[config.mk]
export PLATFORM = ihp-sg13g2
export DESIGN_NAME = eth_mii_rx_framer_flat
export DESIGN_NICKNAME = d
export VERILOG_FILES = /design/src/rtl/eth_mii_rx_framer_pkg.sv /design/src/rtl/eth_mii_rx_framer_if.sv /design/src/rtl/eth_mii_rx_framer_crc.sv /design/src/rtl/eth_mii_rx_framer.sv /design/src/flat_wrapper.sv
export SDC_FILE = /design/constraint.sdc
export NUM_CORES = 1
export LEC_CHECK = 0
export BUFFER_PORTS_ARGS = -buffer_cell sg13g2_buf_2
export CAP_MARGIN = 5
export CORE_MARGIN = 17
export CORE_UTILIZATION = 30
export CTS_CLUSTER_SIZE = 6
export DETAILED_ROUTE_END_ITERATION = 8
export HOLD_SLACK_MARGIN = 0.08
export PLACE_DENSITY = 0.54
export SYNTH_ARGS = -nofsm -noshare
export SYNTH_HDL_FRONTEND = slang
export SYNTH_SLANG_ARGS = --single-unit
[constraint.sdc]
create_clock -name MRxClk -period 1.3 [get_ports MRxClk]
set_clock_uncertainty 0.15 [all_clocks]
set_input_delay 0.195 -clock MRxClk [delete_from_list [all_inputs] [get_ports MRxClk]]
set_output_delay 0.195 -clock MRxClk [all_outputs]
set_load 0.01 [all_outputs]
[src/rtl/eth_mii_rx_framer_pkg.sv]
// eth_rx_pkg: shared types and constants for the MII receive framer.
//   rx_state_t  - framer state encoding
//   PRE_NIB/SFD_NIB - preamble and start-of-frame-delimiter nibbles
//   CRC_*       - CRC-32 polynomial, seed and good-frame residue
//   rx_status_t - end-of-frame status bundle
package eth_rx_pkg;

  typedef enum logic [2:0] {
    WAIT_IDLE,
    IDLE,
    PREAMBLE,
    DATA,
    DROP_FRAME,
    DROP,
    EOF
  } rx_state_t;

  localparam logic [3:0]  PRE_NIB     = 4'h5;
  localparam logic [3:0]  SFD_NIB     = 4'hD;
  localparam logic [31:0] CRC_POLY    = 32'h04C11DB7;
  localparam logic [31:0] CRC_INIT    = 32'hFFFFFFFF;
  localparam logic [31:0] CRC_RESIDUE = 32'hC704DD7B;

  typedef struct packed {
    logic [10:0] len;
    logic        mii;
    logic        drib;
    logic        short_f;
    logic        long_f;
    logic        crc;
  } rx_status_t;

endpackage

[src/rtl/eth_mii_rx_framer_if.sv]
// eth_mii_rx_framer_if: PHY-side MII receive pins plus the byte stream and
// end-of-frame status produced by the framer.
//   master - framer side (samples MII pins, drives stream/status)
//   slave  - PHY/consumer side (drives MII pins, observes stream/status)
interface eth_mii_rx_framer_if;
  logic [3:0]  MRxD;
  logic        MRxDV;
  logic        MRxErr;
  logic [7:0]  rx_data;
  logic        rx_valid;
  logic        rx_sof;
  logic        rx_eof;
  logic [10:0] rx_len;
  logic        rx_err_mii;
  logic        rx_err_drib;
  logic        rx_err_short;
  logic        rx_err_long;
  logic        rx_err_crc;

  modport master (
    input  MRxD, MRxDV, MRxErr,
    output rx_data, rx_valid, rx_sof, rx_eof, rx_len,
           rx_err_mii, rx_err_drib, rx_err_short, rx_err_long, rx_err_crc
  );

  modport slave (
    output MRxD, MRxDV, MRxErr,
    input  rx_data, rx_valid, rx_sof, rx_eof, rx_len,
           rx_err_mii, rx_err_drib, rx_err_short, rx_err_long, rx_err_crc
  );
endinterface

[src/rtl/eth_mii_rx_framer_crc.sv]
// eth_crc32_nib: combinational CRC-32 step over one MII nibble.
//   crc      in  32  current CRC register
//   nib      in   4  MII nibble; nib[0] is the first bit on the wire
//   crc_next out 32  register after shifting in the four bits
// The register is kept MSB-first (non-reflected orientation) while the
// wire bits are fed in transmission order, which is arithmetically the
// reflected Ethernet CRC; in this orientation a good frame leaves
// CRC_RESIDUE (0xC704DD7B).
module eth_crc32_nib
  import eth_rx_pkg::*;
(
  input  logic [31:0] crc,
  input  logic [3:0]  nib,
  output logic [31:0] crc_next
);

  logic [31:0] c;

  always_comb begin
    c = crc;
    for (int i = 0; i < 4; i++) begin
      if (c[31] ^ nib[i]) c = {c[30:0], 1'b0} ^ CRC_POLY;
      else                c = {c[30:0], 1'b0};
    end
    crc_next = c;
  end

endmodule

[src/rtl/eth_mii_rx_framer.sv]
// eth_mii_rx_framer: MII receive front-end. Strips preamble/SFD, assembles
// nibbles (low first) into bytes and reports one status per frame.
//   MRxClk  in  receive clock, rising edge
//   Reset   in  asynchronous active-high reset
//   rx      eth_mii_rx_framer_if.master: MRxD/MRxDV/MRxErr in,
//           rx_data/rx_valid/rx_sof byte stream out,
//           rx_eof + rx_len/rx_err_* frame status out
// Optional build macro ETH_RX_CRC_CHECK_EN adds the FCS check; without it
// rx_err_crc is tied low and no CRC logic exists.
module eth_mii_rx_framer
  import eth_rx_pkg::*;
#(
  parameter int MIN_FRAME   = 64,
  parameter int MAX_FRAME   = 1518,
  parameter int MIN_PRE_NIB = 2
) (
  input  logic                       MRxClk,
  input  logic                       Reset,
  eth_mii_rx_framer_if.master        rx
);

  rx_state_t   state;
  logic [3:0]  pre_cnt;
  logic [3:0]  low_nib;
  logic        phase;
  logic        first;
  logic        err_mii;
  logic        err_long;
  logic [10:0] byte_cnt;
  logic        sfd_hit;
  logic        crc_bad;

  logic [7:0]  byte_p1;
  logic        vld_p1;
  logic        sof_p1;
  logic        eof_p1;
  rx_status_t  status_p1;

  assign sfd_hit = (state == PREAMBLE) && rx.MRxDV && (rx.MRxD == SFD_NIB) &&
                   (pre_cnt >= 4'(MIN_PRE_NIB));

  function automatic rx_status_t make_status(input logic [10:0] cnt,
                                             input logic mii, input logic drib,
                                             input logic lng, input logic crc);
    rx_status_t s;
    s.len     = cnt;
    s.mii     = mii;
    s.drib    = drib;
    s.short_f = (cnt < 11'(MIN_FRAME));
    s.long_f  = lng;
    s.crc     = crc;
    return s;
  endfunction

`ifdef ETH_RX_CRC_CHECK_EN
  logic [31:0] crc;
  logic [31:0] crc_byte;
  logic [31:0] crc_next;

  eth_crc32_nib u_crc (
    .crc      (crc),
    .nib      (rx.MRxD),
    .crc_next (crc_next)
  );

  // crc_byte is the register as of the last complete byte, so a trailing
  // dribble nibble never enters the check.
  always_ff @(posedge MRxClk or posedge Reset) begin
    if (Reset) begin
      crc      <= '0;
      crc_byte <= '0;
    end else if (sfd_hit) begin
      crc      <= CRC_INIT;
      crc_byte <= CRC_INIT;
    end else if (state == DATA && rx.MRxDV) begin
      crc <= crc_next;
      if (phase) crc_byte <= crc_next;
    end
  end

  assign crc_bad = (crc_byte != CRC_RESIDUE);
`else
  assign crc_bad = 1'b0;
`endif

  // ---- stage p1: framer state and registered outputs ----
  always_ff @(posedge MRxClk or posedge Reset) begin
    if (Reset) begin
      state     <= WAIT_IDLE;
      pre_cnt   <= '0;
      low_nib   <= '0;
      phase     <= 1'b0;
      first     <= 1'b0;
      err_mii   <= 1'b0;
      err_long  <= 1'b0;
      byte_cnt  <= '0;
      byte_p1   <= '0;
      vld_p1    <= 1'b0;
      sof_p1    <= 1'b0;
      eof_p1    <= 1'b0;
      status_p1 <= '0;
    end else begin
      vld_p1 <= 1'b0;
      sof_p1 <= 1'b0;
      eof_p1 <= 1'b0;
      case (state)
        WAIT_IDLE: if (!rx.MRxDV) state <= IDLE;
        IDLE: begin
          if (rx.MRxDV) begin
            if (rx.MRxD == PRE_NIB) begin
              state   <= PREAMBLE;
              pre_cnt <= 4'd1;
            end else begin
              state <= DROP;
            end
          end
        end
        PREAMBLE: begin
          if (!rx.MRxDV) begin
            state <= IDLE;
          end else if (rx.MRxD == PRE_NIB) begin
            if (pre_cnt != 4'hF) pre_cnt <= pre_cnt + 4'd1;
          end else if (sfd_hit) begin
            state    <= DATA;
            phase    <= 1'b0;
            byte_cnt <= '0;
            first    <= 1'b1;
            err_mii  <= 1'b0;
            err_long <= 1'b0;
          end else begin
            state <= DROP;
          end
        end
        DATA: begin
          if (!rx.MRxDV) begin
            // A half-received byte is never completed; phase reports it.
            state     <= EOF;
            eof_p1    <= 1'b1;
            status_p1 <= make_status(byte_cnt, err_mii, phase, err_long, crc_bad);
          end else begin
            if (rx.MRxErr) err_mii <= 1'b1;
            if (!phase) begin
              low_nib <= rx.MRxD;
              phase   <= 1'b1;
            end else begin
              phase    <= 1'b0;
              byte_cnt <= byte_cnt + 11'd1;
              if (byte_cnt == 11'(MAX_FRAME)) begin
                err_long <= 1'b1;
                state    <= DROP_FRAME;
              end else begin
                byte_p1 <= {rx.MRxD, low_nib};
                vld_p1  <= 1'b1;
                sof_p1  <= first;
                first   <= 1'b0;
              end
            end
          end
        end
        DROP_FRAME: begin
          if (!rx.MRxDV) begin
            state     <= EOF;
            eof_p1    <= 1'b1;
            status_p1 <= make_status(byte_cnt, err_mii, phase, err_long, crc_bad);
          end else begin
            phase <= ~phase;
            if (phase && byte_cnt != 11'h7FF) byte_cnt <= byte_cnt + 11'd1;
          end
        end
        EOF:  state <= IDLE;
        DROP: if (!rx.MRxDV) state <= IDLE;
        default: state <= WAIT_IDLE;
      endcase
    end
  end

  assign rx.rx_data      = byte_p1;
  assign rx.rx_valid     = vld_p1;
  assign rx.rx_sof       = sof_p1;
  assign rx.rx_eof       = eof_p1;
  assign rx.rx_len       = status_p1.len;
  assign rx.rx_err_mii   = status_p1.mii;
  assign rx.rx_err_drib  = status_p1.drib;
  assign rx.rx_err_short = status_p1.short_f;
  assign rx.rx_err_long  = status_p1.long_f;
  assign rx.rx_err_crc   = status_p1.crc;

endmodule

[src/flat_wrapper.sv]
// flat-port wrapper written by rule: the top's interface ports become plain ports
module eth_mii_rx_framer_flat import eth_rx_pkg::*;
#(
  parameter int MIN_FRAME   = 64,
  parameter int MAX_FRAME   = 1518,
  parameter int MIN_PRE_NIB = 2
)
  (MRxClk, Reset, rx_MRxD, rx_MRxDV, rx_MRxErr, rx_rx_data, rx_rx_valid, rx_rx_sof, rx_rx_eof, rx_rx_len, rx_rx_err_mii, rx_rx_err_drib, rx_rx_err_short, rx_rx_err_long, rx_rx_err_crc);
  eth_mii_rx_framer_if rx_i ();
  input  logic MRxClk;
  input  logic Reset;
  input wire logic [$bits(rx_i.MRxD)-1:0] rx_MRxD;
  input wire logic [$bits(rx_i.MRxDV)-1:0] rx_MRxDV;
  input wire logic [$bits(rx_i.MRxErr)-1:0] rx_MRxErr;
  output wire logic [$bits(rx_i.rx_data)-1:0] rx_rx_data;
  output wire logic [$bits(rx_i.rx_valid)-1:0] rx_rx_valid;
  output wire logic [$bits(rx_i.rx_sof)-1:0] rx_rx_sof;
  output wire logic [$bits(rx_i.rx_eof)-1:0] rx_rx_eof;
  output wire logic [$bits(rx_i.rx_len)-1:0] rx_rx_len;
  output wire logic [$bits(rx_i.rx_err_mii)-1:0] rx_rx_err_mii;
  output wire logic [$bits(rx_i.rx_err_drib)-1:0] rx_rx_err_drib;
  output wire logic [$bits(rx_i.rx_err_short)-1:0] rx_rx_err_short;
  output wire logic [$bits(rx_i.rx_err_long)-1:0] rx_rx_err_long;
  output wire logic [$bits(rx_i.rx_err_crc)-1:0] rx_rx_err_crc;
  assign rx_i.MRxD = rx_MRxD;
  assign rx_i.MRxDV = rx_MRxDV;
  assign rx_i.MRxErr = rx_MRxErr;
  assign rx_rx_data = rx_i.rx_data;
  assign rx_rx_valid = rx_i.rx_valid;
  assign rx_rx_sof = rx_i.rx_sof;
  assign rx_rx_eof = rx_i.rx_eof;
  assign rx_rx_len = rx_i.rx_len;
  assign rx_rx_err_mii = rx_i.rx_err_mii;
  assign rx_rx_err_drib = rx_i.rx_err_drib;
  assign rx_rx_err_short = rx_i.rx_err_short;
  assign rx_rx_err_long = rx_i.rx_err_long;
  assign rx_rx_err_crc = rx_i.rx_err_crc;
  eth_mii_rx_framer #(.MIN_FRAME(MIN_FRAME), .MAX_FRAME(MAX_FRAME), .MIN_PRE_NIB(MIN_PRE_NIB)) u_core (.MRxClk(MRxClk), .Reset(Reset), .rx(rx_i));
endmodule
* Word level (Yosys, flattened, before mapping) *
Index checks and enable logic that the tools add are counted.

operators by class
  reductions and logical operators = 20
  mux-type cells = 56
  equal/unequal tests = 30
  $add $sub $neg = 2
  multipliers = 0
  shift operators = 0
  div/mod/pow operators = 0
  bitwise gates (word level) = 3
  magnitude comparators = 2

operators by type and width
  operator                 number
  $mux W11                 7
  $pmux W11 S3             1
  $mux W3                  10
  $mux W1                  27
  $reduce_and A6 Y1        4
  $ne A2 B2 Y1 const B     11
  $mux W4                  5
  $pmux W3 S6              1
  $reduce_and A7 Y1        2
  $add A11 B1 Y11 const B  1
  $eq A11 B11 Y1 const B   1
  $lt A11 B7 Y1 const B    1
  $ne A11 B11 Y1 const B   1
  $ne A2 B1 Y1 const B     5
  $eq A3 B3 Y1 const B     3
  $pmux W4 S2              1
  $reduce_and A8 Y1        1
  $eq A3 B2 Y1 const B     2
  $ne A3 B2 Y1 const B     2
  $pmux W1 S2              3
  $add A4 B1 Y4 const B    1
  $eq A4 B3 Y1 const B     1
  $eq A4 B4 Y1 const B     1
  $ge A4 B2 Y1 const B     1
  13 further kinds         20

storage, ports and cells
  memories = 0
  bits in writable memories = 0
  register bits = 52
  memory bits (read-only) = 0
  word-level logic and storage cells = 130
  bits in latches = 0
  input port bits = 8

* Logic depth before layout (Yosys ltp) *
Gate-level depths: netlist of run 1.

  depth in word-level cells = 8
  gate-level depth with buffers = 8

* Worst setup path after synthesis of run 1 *
Ideal clock, no wire load.

  path type = register -> register
  start point = reg u_core.state[1]
  end point = reg u_core.status_p1 (netlist bit u_core.rx.rx_len[7])
  setup time = 0.122 ns
  data arrival time = 1.008 ns
  slack = 0.020 ns
  clock period less this slack = 1.280 ns
  data required time = 1.028 ns
  stages on the path, launching flop included = 8
  buffers on the path = 2
  cell sequence = dfrbpq_1 -> buf_8 -> nor2_1 -> nand2_1 -> and2_1 -> nor2_2 -> buf_8 -> mux2_1

on the way
  longest elaborated chain between the ends = 3
  elaborated cells on any way between the ends = 4
  classes of those cells = eq/ne: 2; reduce/logical: 2

ends and longest elaborated chain
  element                                              line                      source
  from (decl)                                          eth_mii_rx_framer.sv:22   rx_state_t state;
  from (signal assigned)                               eth_mii_rx_framer.sv:89   state <= WAIT_IDLE;
  from (signal assigned)                               eth_mii_rx_framer.sv:107  WAIT_IDLE: if (!rx.MRxDV) state <= IDLE;
  from (signal assigned)                               eth_mii_rx_framer.sv:111  state <= PREAMBLE;
  $eq A3 B2 Y1 / $eq A3 B3 Y1 (equally long branches)  eth_mii_rx_framer.sv:106  case (state)
  $reduce_or A2 Y1 (no source line) (*)                --
  $reduce_and A2 Y1 (no source line) (*)               --
  to (signal assigned)                                 eth_mii_rx_framer.sv:139  status_p1 <= make_status(byte_cnt, err_mii, phase, err_long, crc_bad);
  to (signal assigned)                                 eth_mii_rx_framer.sv:164  status_p1 <= make_status(byte_cnt, err_mii, phase, err_long, crc_bad);
  to (decl)                                            eth_mii_rx_framer.sv:37   rx_status_t status_p1;

Mark *: on every way between the ends. The rest lies on a longest branch, timed or not.
A chain may end at the register's enable or synchronous reset.

* Final worst setup path of run 1 *
  start point = reg u_core.byte_cnt[6]
  end point = reg u_core.state[2]

on the way
  longest elaborated chain between the ends = 3

ends and longest elaborated chain
  element                             line                      source
  from (decl)                         eth_mii_rx_framer.sv:29   logic [10:0] byte_cnt;
  from (signal assigned)              eth_mii_rx_framer.sv:147  byte_cnt <= byte_cnt + 11'd1;
  from (signal assigned)              eth_mii_rx_framer.sv:167  if (phase && byte_cnt != 11'h7FF) byte_cnt <= byte_cnt + 11'd1;
  $eq A11 B11 Y1                      eth_mii_rx_framer.sv:148  if (byte_cnt == 11'(MAX_FRAME)) begin
  $ne A3 B2 Y1 (no source line)       --
  $reduce_and A6 Y1 (no source line)  --
  to (signal assigned)                eth_mii_rx_framer.sv:150  state <= DROP_FRAME;
  to (signal assigned)                eth_mii_rx_framer.sv:162  state <= EOF;
  to (signal assigned)                eth_mii_rx_framer.sv:170  EOF: state <= IDLE;

Every way passes these cells.

==> impl_metrics.json, run 1 <==
{
  "status": "completed",
  "synthTopCellsByArea": "dfrbpq_1 (54%), mux2_1 (11%), o21ai_1 (4.3%), nand2_1 (2.8%), nand3_1 (2.7%)",
  "cts_max_level": 3,
  "fill_cells": 951,
  "finish.utilization_pct": 40.4,
  "gp_congestion": 0.455,
  "num_rows": 32,
  "hold_viol_final": 0,
  "cts.path.max_buffers": 2,
  "drv_fanout": 0,
  "drt_wl_total_um": 9160,
  "nWellTaps": 0,
  "cp-startpoint": "u_core.byte_cnt[6]",
  "synth_xor_area_share_pct": 0,
  "ys.flop_type": "dfrbpq_1",
  "synth_fp_nets": 259,
  "final_common_cell": "buf_1",
  "synth.cell_area_um2": 4680,
  "yosysWarnings": 1,
  "synth_comb_area_leader": "simple AND/OR/NAND/NOR gates",
  "syn_area_per_cell_um2": 18.7,
  "drive_above_1_share_pct": 23.4,
  "final_cell_mix": "buf_1 (70), dfrbpq_1 (48), buf_2 (47)",
  "grt_pass1_vias": 2351,
  "dp_hpwl_um": 6760,
  "drt-wirelength-per-cell_um": 23.5,
  "grt_pass1_wl_um": 14700,
  "die_area_um2": 25300,
  "portBuffers": 33,
  "crit_type": "reg -> reg",
  "die_x_um": 159,
  "start_util_pct": 31.1,
  "synth_top_cell_area_share_pct": 54.4,
  "synth-simple-area-share_pct": 20.7,
  "drt-pass1-iter-count": 4,
  "tritoncts": "done",
  "clk_pin_slew_ps": 60,
  "synth-compound-area-share_pct": 8.99,
  "ir_drop_uv": 13000,
  "track_usage_pct": 4.98,
  "max_freq_ghz": 0.775,
  "synth_top_cell_by_area": "dfrbpq_1",
  "rr_startpoint": "u_core.byte_cnt[6]",
  "clkLatencyLatePin_ps": 240,
  "syn-instance-count": 251,
  "relSlewSlack_pct": 88.9,
  "crit_fanout": 3,
  "hold_class": "in -> reg",
  "cp-start-kind": "flip-flop",
  "drc": 0,
  "synth_cell_types": 31,
  "finalSetupViolations": 0,
  "grt_overflow": 0,
  "timing.final.crit_share_pct": 99.3,
  "via_per_inst": 5.68,
  "synth_seq_cells": 52,
  "max_slew.worst_pin.slew_ps": 278,
  "nets": 395,
  "p_per_area_nw_per_um2": 894,
  "cp.required_ps": 1270,
  "cp.arrival_ps": 1260,
  "ant_nets": 0,
  "antenna_found_initial": 0,
  "rsz0062_at_grt": "yes",
  "cts_num_sinks": 52,
  "ys_seq_area_share_pct": 54.4,
  "io_pins": 35,
  "grt_max_degree": 9,
  "period_needed_ps": 1290,
  "core_um2": 15000,
  "syn_to_final_growth_pct": 29.7,
  "cts_buffers": 9,
  "cts-root-buf": "buf_4",
  "drt_iter0_drc": 134,
  "placedCellCount": 359,
  "crit_path_end_kind": "flip-flop",
  "diodes": 0,
  "min_from": "rx_MRxD[3]",
  "via_count": 2210,
  "drv_cap": 0,
  "synth_mux_area_share_pct": 10.9,
  "final-max-slew-violation-count": 0,
  "p_leak_nw": 593,
  "finalNonFillerCells": 389,
  "timing.hold.ws_ps": 134,
  "die_height_um": 159
}
what timing repair did:
| item | CTS | global route |
|---|---|---|
| gates resized for setup | 4 | 24 |
| pin swaps | 4 | 12 |
| endpoints found under the hold margin | 10 | 0 |
| setup buffers | 4 | 7 |
| endpoints found under the setup margin | 21 | 42 |
| hold buffers | 7 | 0 |
flip-flops by register name (all words and copies together) (netlist names), 3 cells and up:
| signal | flops |
|---|---|
| u_core.byte_cnt | 11 |
| u_core.low_nib | 4 |
| u_core.pre_cnt | 4 |
| u_core.rx.rx_data | 8 |
| u_core.rx.rx_len | 11 |
| u_core.state | 3 |
cell usage after synthesis (2+ instances only):
cell      instances
inv_1            16
nor4_1            4
or4_1             3
buf_8             3
a21o_1            4
nand4_1           4
nand2_1          18
nor2b_1           5
buf_1             3
or2_1             3
a21oi_1          10
dfrbpq_1         52
nor3_1           10
o21ai_1          22
nand3b_1          9
or3_1             2
buf_2             2
a22oi_1           6
buf_4             2
and2_1            7
nor2_1           10
nor3_2            2
nand2b_1          5
and3_1            2
mux2_1           28
nand3_1          14
cell type report:
type | instances | area [µm²] | share of cell area [%]
Clock buffer | 9 | 131 | 2.15
Multi-Input combinational cell | 172 | 1980 | 32.5
Timing Repair Buffer | 135 | 1290 | 21.2
Tie cell | 1 | 7.26 | 0.120
Sequential cell | 52 | 2550 | 42.1
Clock inverter | 4 | 21.8 | 0.359
Inverter | 16 | 90.7 | 1.49
final timing paths:
kind                                        endpoint  slack [ps]  depth (start not counted)
max in group asynchronous          u_core.pre_cnt[2]         210                          4
worst max register to register       u_core.state[2]           9                          6
worst min-delay path               u_core.low_nib[3]         130                          3
worst max-delay path                 u_core.state[2]           9                          6
min in group asynchronous       u_core.rx.rx_err_mii         460                          3
worst min register to register       u_core.err_long         140                          2
where the power goes:
group / switching (mW) / internal (mW)
logic: 0.787 / 0.873
clock network: 0.371 / 0.265
registers: 0.208 / 2.92
routing by layer:
layer   wire length, µm  track usage [%]  vias up
Metal2             5030             12.8      965
Metal4              238           0.0357        0
Metal1                -                -     1204
Metal3             3890             7.70       41
Metal5                0                0        -
logic make-up after synthesis:
logic type	count (synthesis)
flip-flops	52
AND/OR/NAND/NOR	101
multiplexers	28
buffers and inverters	26
other	1
AO/OA/AOI/OAI	43
metrics by stage:
step           setup WS (ps)  area [µm²]  TNS, ps  total power, mW
4_1_cts                -19.3        5880     -203             5.34
2_1_floorplan           19.7        4680        0             4.00
3_3_place_gp           -34.7        5560     -142             4.65
3_5_place_dp           -41.6        5560     -296             4.68
5_1_grt                -87.6        6070    -1110             5.75
6_report                9.27        6070        0             5.43
worst max-delay path: stages (launching register included):
cell      delay (ps)
dfrbpq_2         200
nand4_1          170
nor4_1           140
buf_2            130
and3_1           130
o21ai_1          110
mux2_1           150
Power figures use the tool's default switching activity.
==> run 2: changes to the inputs <==
BUFFER_PORTS_ARGS = not set   (was -buffer_cell sg13g2_buf_2)
DONT_BUFFER_PORTS = 1   (was not set)
PLACE_DENSITY = 0.51   (was 0.54)
==> run 2 against run 1 <==
  * The run now ends with negative setup slack unresolved
  * Via count decreased by 4.0%
  * Total power decreased by 3.7%
  * Maximum frequency decreased by 1.2%
  * Clock-buffer cell count unchanged
  * First-iteration DRC count decreased by 7.5%
==> impl_metrics.json, run 2 (same netlist as run 1, synthesis figures left out) <==
{
  "clkLatencyLatePin_ps": 240,
  "gp_congestion": 0.456,
  "drc": 0,
  "antenna_found_initial": 0,
  "via_per_inst": 6.04,
  "die_area_um2": 25300,
  "grt_pass1_vias": 2263,
  "cts_max_level": 3,
  "max_freq_ghz": 0.766,
  "die_height_um": 159,
  "num_rows": 32,
  "timing.hold.ws_ps": 107,
  "via_count": 2121,
  "finalWorstSetupSlack_ps": -6.15,
  "cp.required_ps": 1270,
  "track_usage_pct": 4.93,
  "clk_pin_slew_ps": 60,
  "status": "finished, violations left",
  "nets": 357,
  "portBuffers": 0,
  "finish.utilization_pct": 38.2,
  "crit_type": "reg -> reg",
  "period_needed_ps": 1310,
  "drive_above_1_share_pct": 18.2,
  "max_slew.worst_pin.slew_ps": 235,
  "core_um2": 15000,
  "ir_drop_uv": 13900,
  "violations": "negative setup slack",
  "hold_class": "in -> reg",
  "final_common_cell": "buf_1",
  "tritoncts": "done",
  "final-max-slew-violation-count": 0,
  "finalSetupViolations": 3,
  "crit_fanout": 4,
  "drt-wirelength-per-cell_um": 25.3,
  "cts.path.max_buffers": 2,
  "cp.arrival_ps": 1280,
  "dp_hpwl_um": 6510,
  "timing.final.crit_share_pct": 100,
  "p_per_area_nw_per_um2": 911,
  "nWellTaps": 0,
  "drt-pass1-iter-count": 4,
  "start_util_pct": 31.1,
  "die_x_um": 159,
  "cts_buffers": 9,
  "grt_overflow": 0,
  "syn_to_final_growth_pct": 22.7,
  "drv_fanout": 0,
  "drt_wl_total_um": 8880,
  "drt_iter0_drc": 124,
  "place_area_um2": 5160,
  "ant_nets": 0,
  "reg2reg_depth": 9,
  "io_pins": 35,
  "p_leak_nw": 607,
  "diodes": 0,
  "drv_cap": 0,
  "grt_pass1_wl_um": 14200,
  "finalSetupTns_ps": -13.7,
  "cp-start-kind": "flip-flop",
  "cts_num_sinks": 52,
  "hold_path_depth": 4,
  "layout.cell_area.non_filler_um2": 5740,
  "r2r_setup_slack_ps": -6,
  "cts-root-buf": "buf_4",
  "final_cell_mix": "buf_1 (63), dfrbpq_1 (46), mux2_1 (28)",
  "rsz0062_at_grt": "yes",
  "grt_max_degree": 9,
  "crit_path_end_kind": "flip-flop",
  "relSlewSlack_pct": 90.6,
  "hold_viol_final": 0
}
-- run 2: worst paths after layout --
path | from | end
worst max-delay path | u_core.byte_cnt[3] | u_core.byte_cnt[6]
worst min-delay path | rx_MRxDV | u_core.state[1]
worst max register to register | u_core.byte_cnt[3] | u_core.byte_cnt[6]
worst min register to register | u_core.first | u_core.rx.rx_sof
max in group asynchronous | Reset | u_core.rx.rx_sof
min in group asynchronous | Reset | u_core.rx.rx_len[1]
-- run 2: what timing repair did --
| action | CTS | global route |
|---|---|---|
| hold endpoints to repair | 21 | 0 |
| endpoints found under the setup margin | 16 | 45 |
| resized for setup | 8 | 28 |
| hold buffers | 8 | 0 |
| pin swaps | 6 | 16 |
| setup buffers | 9 | 10 |
-- run 2: where the power goes --
part           internal, mW  switching (mW)
logic                 0.713           0.675
clock network         0.265           0.358
registers              2.93           0.288
total                  3.91            1.32
-- run 2: worst max-delay path: stages, from the launching register on --
cell and delay [ps]:
dfrbpq_2 200, buf_2 90, nand4_1 190, buf_1 110, buf_1 60, buf_1 80
nor3_2 90, o21ai_1 70, a21oi_1 90, o21ai_1 70
-- run 2: layout make-up --
| cell class | instances | area [µm²] |
|---|---|---|
| clock buffer | 9 | 131 |
| clock inverter | 4 | 21.8 |
| fill | 969 | 9300 |
| inverter | 16 | 94.3 |
| multi-input combinational | 172 | 2000 |
| sequential | 52 | 2560 |
| tie | 1 | 7.26 |
| timing repair buffer | 97 | 934 |
-- run 2: metal layers --
metal,wire (µm),global-route usage [%],vias up
Metal4,123,0,0
Metal5,0,0,-
Metal2,4810,12.3,965
Metal1,-,-,1129
Metal3,3950,7.97,27
-- run 2: per-stage QoR --
stage	worst slack (ps)	cells	power, mW
finish	-6.15	351	5.23
global route	-118	351	5.54
floorplan	19.7	251	4.00
detailed placement	-95.7	313	4.51
global placement	-77.3	313	4.49
CTS	-28.7	343	5.19
==> run 3: changes to the inputs <==
--- a/config.mk
+++ b/config.mk
@@ -8,2 +8,3 @@
 export CAP_MARGIN = 5
+export CORE_ASPECT_RATIO = 2
 export CORE_MARGIN = 17
==> constraint.sdc (replaced) <==
create_clock -name MRxClk -period 1.3 [get_ports MRxClk]
set_clock_uncertainty 0.15 [all_clocks]
set_input_delay 0.065 -clock MRxClk [delete_from_list [all_inputs] [get_ports MRxClk]]
set_output_delay 0.065 -clock MRxClk [all_outputs]
set_load 0.01 [all_outputs]
==> run 3 against run 2 <==
  * The run now ends clean
  * Flip-flop and latch count unchanged
  * First-iteration DRC count decreased by 8.1%
  * Final cell count increased by 0.57%
  * Worst setup slack improved by 31 ps
  * Largest power group unchanged
  * Highest routed layer unchanged
==> impl_metrics.json, run 3 (same netlist as run 1, synthesis figures left out) <==
{
  "hold_path_depth": 4,
  "p_comb_share_pct": 25.5,
  "drv_cap": 0,
  "status": "completed",
  "cts-root-buf": "buf_8",
  "timing.final.crit_share_pct": 98.1,
  "portBuffers": 0,
  "diodes": 0,
  "cp.arrival_ps": 1180,
  "seqCellArea_um2": 2560,
  "clkLatencyLatePin_ps": 180,
  "drive_above_1_share_pct": 17.3,
  "core_um2": 15300,
  "rr_startpoint": "u_core.byte_cnt[9]",
  "total_power_mw": 5.59,
  "cp-start-kind": "flip-flop",
  "fill_cells": 979,
  "drt-wirelength-per-cell_um": 28.1,
  "hold_class": "in -> reg",
  "cp.required_ps": 1210,
  "nets": 359,
  "track_usage_pct": 5.41,
  "r2r-end": "u_core.state[1]",
  "max_slew.worst_pin.slew_ps": 233,
  "crit_path_end_kind": "flip-flop",
  "reg2reg_depth": 6,
  "cts_buffers": 9,
  "clockPowerShare_pct": 16.3,
  "period_needed_ps": 1280,
  "grt_pass1_vias": 2163,
  "final_common_cell": "buf_1",
  "nWellTaps": 0,
  "grt_max_degree": 9,
  "drt_wl_total_um": 9920,
  "antenna_found_initial": 0,
  "io_pins": 35,
  "cts_num_sinks": 52,
  "p_int_mw": 4.19,
  "critPathMaxStageDelay_ps": 220,
  "cp_slowest_cell": "dfrbpq_1",
  "p_leak_nw": 621,
  "drt_iter0_drc": 114,
  "tritoncts": "done",
  "min_from": "rx_MRxDV",
  "drv_fanout": 0,
  "relSlewSlack_pct": 90.7,
  "grt_overflow": 0,
  "final_cell_mix": "buf_1 (66), dfrbpq_1 (45), mux2_1 (28)",
  "dp_hpwl_um": 7560,
  "finalSetupViolations": 0,
  "placedCellCount": 319,
  "crit_type": "reg -> reg",
  "clk_pin_slew_ps": 30,
  "finalNonFillerCells": 353,
  "die_height_um": 211,
  "die_area_um2": 25800,
  "max_freq_ghz": 0.784,
  "place_area_um2": 5200,
  "p_per_area_nw_per_um2": 964,
  "final-max-slew-violation-count": 0,
  "hold_end": "u_core.state[1]",
  "cp-startpoint": "u_core.byte_cnt[9]",
  "via_per_inst": 6.27,
  "r2r_setup_slack_ps": 20,
  "path_cells": "or2_1, nor4_2, buf_2, and3_1, o21ai_1, mux2_1",
  "syn_to_final_growth_pct": 24.0,
  "rsz0062_at_grt": "yes",
  "hold_viol_final": 0,
  "multiInputGateArea_um2": 1970,
  "switchingPower_mw": 1.40,
  "swShare_pct": 25.1,
  "ir_drop_uv": 10200,
  "num_rows": 46,
  "ant_nets": 0,
  "layout.cell_area.non_filler_um2": 5800,
  "timing.hold.ws_ps": 93.8,
  "drc": 0,
  "via_count": 2214,
  "gp_congestion": 0.463,
  "drt-pass1-iter-count": 4,
  "die_x_um": 122,
  "crit_fanout": 4,
  "cts_max_level": 3,
  "grt_pass1_wl_um": 15000,
  "p_seq_share_pct": 58.2,
  "cts.path.max_buffers": 2,
  "start_util_pct": 30.6
}
[run 3: cell types whose count changed in the layout (fill, tap and decap cells not counted), sizes merged]
| cell | delta |
|---|---|
| dlygate4sd2 | +2 |
| buf | +3 |
| dlygate4sd3 | -3 |
[run 3: per-stage QoR]
step,util [%],TNS [ps],setup WS (ps)
5_1_grt,38.0,-413,-34.9
4_1_cts,36.7,0,2.97
3_3_place_gp,34.1,-104,-28.7
2_1_floorplan,-,0,19.7
3_5_place_dp,34.1,-241,-48.2
6_report,38.0,0,24.7
[run 3: layout make-up]
| class | count | area share (%) |
|---|---|---|
| tie cells | 1 | 0.125 |
| repair buffers | 99 | 16.2 |
| multi-input cells | 172 | 34.0 |
| inverters | 16 | 1.53 |
| clock inverters | 4 | 0.375 |
| flip-flops and latches | 52 | 44.1 |
| clock buffers | 9 | 3.66 |
[run 3: routing by layer]
| metal | GRT usage [%] | wire length, µm |
|---|---|---|
| Metal2 | 15.2 | 6030 |
| Metal3 | 7.09 | 3590 |
| Metal4 | 0 | 305 |
| Metal5 | 0 | 0 |
[run 3: worst max path at each step]
stage                          end  slack (ps)  cells after the start
2_1_floorplan  u_core.rx.rx_len[7]          20                      7
3_3_place_gp    u_core.byte_cnt[5]         -30                      7
3_5_place_dp       u_core.state[1]         -50                      6
4_1_cts        u_core.byte_cnt[10]           3                      7
5_1_grt         u_core.byte_cnt[8]         -30                      7
6_report           u_core.state[1]          20                      6
[run 3: power groups by stage]
| stage | sequential (mW) | combinational, mW | clock (mW) |
|---|---|---|---|
| after floorplan | 3.21 | 0.785 | 0 |
| after global placement | 3.27 | 1.27 | 0 |
| after detailed placement | 3.27 | 1.28 | 0 |
| after CTS | 3.26 | 1.32 | 0.943 |
| after global routing | 3.32 | 1.57 | 0.997 |
| final | 3.26 | 1.43 | 0.911 |
[run 3: repair_timing]
action	4_1_cts	5_1_grt
hold buffers	7	0
setup buffers	4	11
gates resized for setup	5	30
pin swaps	4	16
hold endpoints to repair	40	0
endpoints found under the setup margin	17	42
[run 3: worst max-delay path: cells and delay by family, from the launching register on]
kind | cells | cell delay [ps]
buffers and inverters | 1 | 110
and+or+nand+nor | 3 | 410
DFF | 1 | 220
muxes | 1 | 160
AOI/OAI and AO/OA | 1 | 100
